### src/rtl/add_4bit_if.sv
// add_4bit_if: adder operand/result bundle; master drives A/B/Cin, slave returns S/Cout/OV/Z
interface add_4bit_if;
  logic [3:0] A;
  logic [3:0] B;
  logic       Cin;
  logic [3:0] S;
  logic       Cout;
  logic       OV;
  logic       Z;
  modport master (output A, B, Cin, input S, Cout, OV, Z);
  modport slave (input A, B, Cin, output S, Cout, OV, Z);
endinterface

### src/rtl/add_4bit.sv
// add_4bit: ripple-carry A+B+Cin with registered S/Cout/OV/Z (clk, async active-high rst, bus slave)
module add_4bit (
  input  logic        clk,
  input  logic        rst,
  add_4bit_if.slave   bus
);
  logic [4:0] c;
  logic [3:0] s;
  assign c[0] = bus.Cin;
  for (genvar i = 0; i < 4; i++) begin : g_fa
    full_adder u_fa (.a(bus.A[i]), .b(bus.B[i]), .ci(c[i]), .s(s[i]), .co(c[i+1]));
  end
  always_ff @(posedge clk or posedge rst)
    if (rst) begin
      bus.S    <= 4'h0;
      bus.Cout <= 1'b0;
      bus.OV   <= 1'b0;
      bus.Z    <= 1'b1;
    end else begin
      bus.S    <= s;
      bus.Cout <= c[4];
      bus.OV   <= c[3] ^ c[4];
      bus.Z    <= s == 4'h0;
    end
endmodule

module full_adder (
  input  logic a,
  input  logic b,
  input  logic ci,
  output logic s,
  output logic co
);
  assign s  = a ^ b ^ ci;
  assign co = (a & b) | (a & ci) | (b & ci);
endmodule

### src/flat_wrapper.sv
// flat-port wrapper written by rule: the top's interface ports become plain ports
module add_4bit_flat 
  (clk, rst, bus_A, bus_B, bus_Cin, bus_S, bus_Cout, bus_OV, bus_Z);
  add_4bit_if bus_i ();
  input  logic clk;
  input  logic rst;
  input wire logic [$bits(bus_i.A)-1:0] bus_A;
  input wire logic [$bits(bus_i.B)-1:0] bus_B;
  input wire logic [$bits(bus_i.Cin)-1:0] bus_Cin;
  output wire logic [$bits(bus_i.S)-1:0] bus_S;
  output wire logic [$bits(bus_i.Cout)-1:0] bus_Cout;
  output wire logic [$bits(bus_i.OV)-1:0] bus_OV;
  output wire logic [$bits(bus_i.Z)-1:0] bus_Z;
  assign bus_i.A = bus_A;
  assign bus_i.B = bus_B;
  assign bus_i.Cin = bus_Cin;
  assign bus_S = bus_i.S;
  assign bus_Cout = bus_i.Cout;
  assign bus_OV = bus_i.OV;
  assign bus_Z = bus_i.Z;
  add_4bit u_core (.clk(clk), .rst(rst), .bus(bus_i));
endmodule
### config.mk
export PLATFORM = asap7
export DESIGN_NAME = add_4bit_flat
export DESIGN_NICKNAME = d
export VERILOG_FILES = /design/src/rtl/add_4bit_if.sv /design/src/rtl/add_4bit.sv /design/src/flat_wrapper.sv
export SDC_FILE = /design/constraint.sdc
export NUM_CORES = 1
export LEC_CHECK = 0
export BUFFER_PORTS_ARGS = -buffer_cell BUFx2_ASAP7_75t_R
export CORE_AREA = 1 1 5.1 5.3
export CORNER = WC
export DETAILED_ROUTE_END_ITERATION = 12
export DIE_AREA = 0 0 6.1 6.3
export GPL_TIMING_DRIVEN = 0
export PLACE_DENSITY = 0.59
export REMOVE_ABC_BUFFERS = 1
export SYNTH_ARGS = -nofsm -noshare
export SYNTH_HDL_FRONTEND = slang
export SYNTH_SLANG_ARGS = --single-unit
### constraint.sdc
# times in ps, capacitances in fF
create_clock -name clk -period 400 [get_ports clk]
set_clock_uncertainty 5 [all_clocks]
set_input_delay 40 -clock clk [delete_from_list [all_inputs] [get_ports clk]]
set_output_delay 40 -clock clk [all_outputs]
set_load 5 [all_outputs]
==> results of run 1 <==
-- stage by stage --
stage          hold WS (ps)  area (sq um)  setup WS (ps)  power [mW]
2_1_floorplan          30.5          5.03           7.54      0.0275
3_3_place_gp           60.9          7.14          -45.2      0.0322
3_5_place_dp           60.3          7.14          -44.0      0.0323
4_1_cts                21.0          7.51           15.2      0.0455
5_1_grt                20.5          7.51           1.07      0.0467
6_report               21.6          7.51           17.2      0.0450
-- final timing paths --
check / to / cells after the start
max: u_core.bus.Z$_DFF_PP1_ / 9
min: u_core.bus.OV$_DFF_PP0_ / 3
max in group asynchronous: u_core.bus.Z$_DFF_PP1_ / 3
min in group asynchronous: u_core.bus.Cout$_DFF_PP0_ / 3
-- power by group through the flow --
stage                     Clock, mW  Combinational (mW)  Sequential, mW
after floorplan                   0              0.0104          0.0171
final                        0.0131              0.0151          0.0168
after global routing         0.0139              0.0160          0.0169
after detailed placement          0              0.0152          0.0171
after CTS                    0.0134              0.0153          0.0168
after global placement            0              0.0151          0.0171
-- kinds of logic (layout without fill, tap and decap cells) --
| group | count (synthesis) | in the layout | synth area share (%) |
|---|---|---|---|
| buffers and inverters | 18 | 40 | 17.4 |
| adders and majority gates | 4 | 4 | 17.1 |
| DFF | 7 | 7 | 55.7 |
| other | 1 | 7 | 0.917 |
| and+or+nand+nor | 4 | 4 | 8.87 |
-- state kept, by name, indices dropped and copies added, names as in the netlist --
signal,flops
u_core.bus.S,4
u_core.bus.Cout,1
u_core.bus.Z,1
u_core.bus.OV,1
-- cell usage in the layout (no fill, tap or decap) --
master | netlist | routed
AND4x1 | 1 | 1
BUFx2 | 0 | 22
DFFASRHQNx1 | 7 | 7
FAx1 | 4 | 4
INVx1 | 15 | 15
INVx2 | 3 | 3
NAND2x2 | 1 | 1
OR3x1 | 2 | 2
TIEHIx1 | 1 | 7
-- layer usage --
metal	up-vias	track usage, %
M1	127	-
M2	140	3.97
M3	21	3.66
M4	10	1.15
M5	0	4.46
M6	0	0
M7	-	0
-- area by class of cell --
| type | count | area (sq um) |
|---|---|---|
| tap | 30 | 0.875 |
| inverter | 18 | 0.831 |
| tie | 7 | 0.306 |
| clock buffer | 4 | 0.292 |
| sequential | 7 | 2.65 |
| multi-input combinational | 8 | 1.24 |
| fill | 106 | 8.89 |
| timing repair buffer | 18 | 1.31 |
==> summary.md, run 1 <==
| Metric | Value |
|---|---|
| Detailed-route via count | 298 |
| Ys flop type | DFFASRHQNx1 |
| Sequential power share | between 30% and 40% |
| RSZ-0062 raised after global routing | no |
| Worst Path Buf+Inv | 4 |
| M4 WL | roughly 10 um |
| Drt wl/cell | 0.696 um |
| Worst vdd ir | approximately 0.0011 V |
| Routed length on M2 | 17 um |
| Total congestion overflow | 0 |
| Required @ worst endpoint | 416 ps |
| Outcome | finished, final reports clean |
| Slew Limit Headroom | 72.5% |
| Sw Share | 34.3% |
| FP Rows | 15 |
| Clock Sink Count | 7 |
| Non-Filler Instances | between 90 and 100 |
| CP dominant cell by count | FAx1 |
| DRC Markers | 0 |
| Die Footprint | 38.4 sq um |
| Commonest cells in the netlist | INVx1 (15), DFFASRHQNx1 (7), FAx1 (4), INVx2 (3), OR3x1 (2) |
| Cells along the critical path | BUFx2, FAx1, INVx1, FAx1, FAx1, INVx2, FAx1, INVx1, AND4x1 |
| Hold Fails Final Rpt | 0 |
| Setup-failing EPs final | 0 |
| Kind of cell adding the most delay to the critical path | adder cells |
| Finished Core Util | 45.8% |
| Final HPWL DP | about 60 um |
| Post-synth top area share | 55.7% |
| Synth warn | 1 |
| Maximum number of pins on one net before global-route repair | 8 |
| Slowest cell delay on critical path | 80 ps |
| Internal | 0.0295 mW |
| Dpl cells | between 80 and 90 |
| Period utilisation layout | 95.7% |
| Post_cts resized | 0 |
| Netlist cell types | 8 |
| Clock period minus final worst setup slack | 383 ps |
| CP arrival | 399 ps |
| Leakage Power | 54.9 nW |
| Num CTS Buffers | 3 |
| Mean Syn Cell Area | 0.140 sq um |
| Max layer used | M5 |
| Fmax | between 2000 and 3000 MHz |
| Slowest CP cell | FAx1 |
| Critical path startpoint | bus_B[0] |
| Initial DRC Count | 9 |
| Die W | 6.10 um |
| Final Slew Violations | 0 |
| Pre-Repair DR Iteration Count | 2 |
| DR vias/cell | approximately 3.2 |
| P_sw | 0.0155 mW |
| Synth top area cells | DFFASRHQNx1 (56%), FAx1 (17%), INVx1 (14%) |
| Pwr/cell area | 6000 nW/um^2 |
| Longest Clk Path Bufs | 2 |
| # Post-CTS Setup Buffers | 0 |
| Detailed Route WL | 64 um |
| HP Class | in -> reg |
| Number of H-tree levels | 1 |
| Top-count cell post-synth | INVx1 |
| Share of cells above drive strength 1 | approximately two fifths |
| Setup Crit Path Kind | in -> reg |
| Ports | 18 |
| Synth-to-Final Area Change | 57.5% |
| Worst-Margin Slew | 88.1 ps |
| GRT Overall Usage | 2.59% |
| Fin Setup TNS | 0 ps |
| CP max FO | 2 |
| CTS tree | done |
| Hold_sp | bus_A[3] |
| Gate power share | 33.6% |
| Ant. Diodes | 0 |
| Chip Height | 6.30 um |
| RePlAce Congestion | 0.457 |
| Final #Nets | 78 |
| Total core area | approximately 16 sq um |
| Hold buffer count at CTS | 1 |
| Wire length of the first global-routing pass | 114 um |
| Yosys reg bits | 7 |
| Starting Density | between 20 and 30% |
| Antenna Nets Post-Route | 0 |
| Syn Inst Count | 34 |
| Root Driver | BUFx2 |
| M3 wire length | 25 um |
| Clock Power Share | 29.1% |
| Area leader, netlist | DFFASRHQNx1 |
| Max capacitance violation total | 0 |
| Seq/Total Area, Yosys | 55.7% |
| I/O Buffers | 17 |
| Vias in the first global route | 332 |
| Nature of the critical path startpoint | primary input |
| Clk slew on worst S/H paths | 21 ps |
| Synthesized cell area | 4.77 sq um |
| Async set-or-reset flop fraction in the synthesized netlist | between 90% and 100% |
| CP Capture Type | register |
No activity file was read; power rests on OpenSTA's default activity.
==> inputs of run 2 (changes only) <==
--- a/config.mk
+++ b/config.mk
@@ -11,7 +11,7 @@
 export DETAILED_ROUTE_END_ITERATION = 12
 export DIE_AREA = 0 0 6.1 6.3
 export GPL_TIMING_DRIVEN = 0
-export PLACE_DENSITY = 0.59
+export PLACE_DENSITY = 0.66
 export REMOVE_ABC_BUFFERS = 1
 export SYNTH_ARGS = -nofsm -noshare
 export SYNTH_HDL_FRONTEND = slang
==> summary.md, run 2 (synthesized netlist as in run 1, its figures left out) <==
| Metric | Value |
|---|---|
| CTS tree | done |
| Leakage Power | ~65 nW |
| Commonest non-fill, non-tap cells in the layout | BUFx2 (21), INVx1 (15), DFFASRHQNx1 (7), TIEHIx1 (7), FAx1 (4) |
| WHS Endpoint | u_core.bus.Cout$_DFF_PP0_ |
| Die W | between 6 and 7 um |
| Clock Sink Count | 7 |
| Final #Nets | 80 |
| FP Rows | 15 |
| Non-Filler Instances | 94 |
| HP Class | in -> reg |
| Ports | 18 |
| Clock Power Share | 27.9% |
| Chip Height | 6.30 um |
| Total congestion overflow | 0 |
| Max FFs per register | 4 |
| Worst-Margin Slew | 92.3 ps |
| Outcome | finished, final reports clean |
| Gate power share | 36.0% |
| Fin Setup TNS | 0 ps |
| Slew Limit Headroom | 71.2% |
| Wire length of the first global-routing pass | between 100 and 150 um |
| Total core area | 16.4 sq um |
| Setup-failing EPs final | 0 |
| Maximum number of pins on one net before global-route repair | 8 |
| Detailed Route WL | 74 um |
| Root Driver | BUFx2 |
| Final HPWL DP | 68.5 um |
| Num CTS Buffers | 3 |
| Max capacitance violation total | 0 |
| GRT Overall Usage | 2.61% |
| Clock period minus final worst setup slack | 384 ps |
| Worst hold slack | 23.3 ps |
| Detailed-route via count | 312 |
| Dpl cells | slightly below 90 |
| Synth-to-Final Area Change | 67.6% |
| Share of cells above drive strength 1 | between 40 and 50% |
| DP Area | 7.14 sq um |
| CP max FO | 2 |
| Vias in the first global route | 369 |
| I/O Buffers | 17 |
| Worst vdd ir | between 0.001 and 0.0015 V |
| Post-route setup slack | around 16 ps |
| Commonest non-fill, non-tap cell in the layout | BUFx2 |
| Longest Clk Path Bufs | 2 |
| Hold Fails Final Rpt | 0 |
| DR vias/cell | 3.32 |
| Sequential power share | 36.1% |
| Pre-Repair DR Iteration Count | 2 |
| Hold Path Stages | 3 |
| P_sw | 0.0158 mW |
| Required @ worst endpoint | 414 ps |
| Sw Share | 33.8% |
| RePlAce Congestion | 0.457 |
| Antenna Nets Post-Route | 0 |
| Initial DRC Count | 5 |
| Final instance area | 7.99 sq um |
| Hold_sp | bus_B[3] |
| Drt wl/cell | 0.787 um |
| Setup Crit Path Kind | in -> reg |
| Starting Density | 29.1% |
| Ant. Diodes | 0 |
| Pwr/cell area | ~5800 nW/um^2 |
| CP Capture Type | register |
| DRC Markers | 0 |
| Period utilisation layout | 96.1% |
| RSZ-0062 raised after global routing | yes |
| Nature of the critical path startpoint | primary input |
| Final Slew Violations | 0 |
| Largest register by flop count | u_core.bus.S |
| Clk slew on worst S/H paths | 21 ps |
| CP arrival | roughly 400 ps |
| Fmax | 2600 MHz |
| Number of H-tree levels | 1 |
| Die Footprint | 38.4 sq um |
| Internal | 0.0308 mW |
| Setup WS pre-CTS | -49.7 ps |
-- run 2: routing by layer --
metal | wire [um] | vias up | track usage (%)
M1 | - | 131 | -
M2 | 15 | 155 | 3.03
M3 | 39 | 18 | 4.80
M4 | 11 | 8 | 1.72
M5 | 8 | 0 | 3.48
M6 | 0 | 0 | 0
M7 | 0 | - | 0
-- run 2: area by class of cell --
class,count,area (sq um)
clock buffers,4,0.292
fillers,94,8.41
inverters,18,0.831
multi-input cells,8,1.24
flip-flops and latches,7,2.65
well taps,30,0.875
tie cells,7,0.306
repair buffers,20,1.79
-- run 2: power by group through the flow --
| stage | Combinational, mW | Clock (mW) | Sequential (mW) |
|---|---|---|---|
| after CTS | 0.0154 | 0.0132 | 0.0169 |
| after global routing | 0.0177 | 0.0134 | 0.0169 |
| final | 0.0168 | 0.0130 | 0.0169 |
| after floorplan | 0.0104 | 0 | 0.0171 |
| after detailed placement | 0.0153 | 0 | 0.0171 |
| after global placement | 0.0151 | 0 | 0.0171 |
-- run 2: metrics by stage --
step	power, mW	utilization, %
2_1_floorplan	0.0275	-
3_3_place_gp	0.0322	43.6
3_5_place_dp	0.0324	43.6
4_1_cts	0.0454	45.8
5_1_grt	0.0480	48.7
6_report	0.0466	48.7
-- run 2: how the worst max path moves through the flow --
stage | start | to | cells past startpoint
6_report | bus_A[0] | u_core.bus.Z$_DFF_PP1_ | 9
5_1_grt | bus_A[0] | u_core.bus.Z$_DFF_PP1_ | 9
4_1_cts | bus_B[0] | u_core.bus.Z$_DFF_PP1_ | 9
3_5_place_dp | bus_B[0] | u_core.bus.Z$_DFF_PP1_ | 9
3_3_place_gp | bus_B[0] | u_core.bus.Z$_DFF_PP1_ | 9
2_1_floorplan | bus_B[0] | u_core.bus.Z$_DFF_PP1_ | 8
-- run 2: critical path, stage by stage --
cell and delay (ps):
BUFx12f 20, FAx1 32, INVx1 28, FAx1 50, FAx1 51, INVx2 27
FAx1 80, INVx1 23, AND4x1 46
-- run 2: repair_timing --
| item | in CTS | in global routing |
|---|---|---|
| endpoints found under the setup margin | 0 | 1 |
| hold buffers | 1 | 0 |
| resized for setup | 0 | 10 |
| endpoints found under the hold margin | 6 | 0 |
| setup buffers | 0 | 2 |
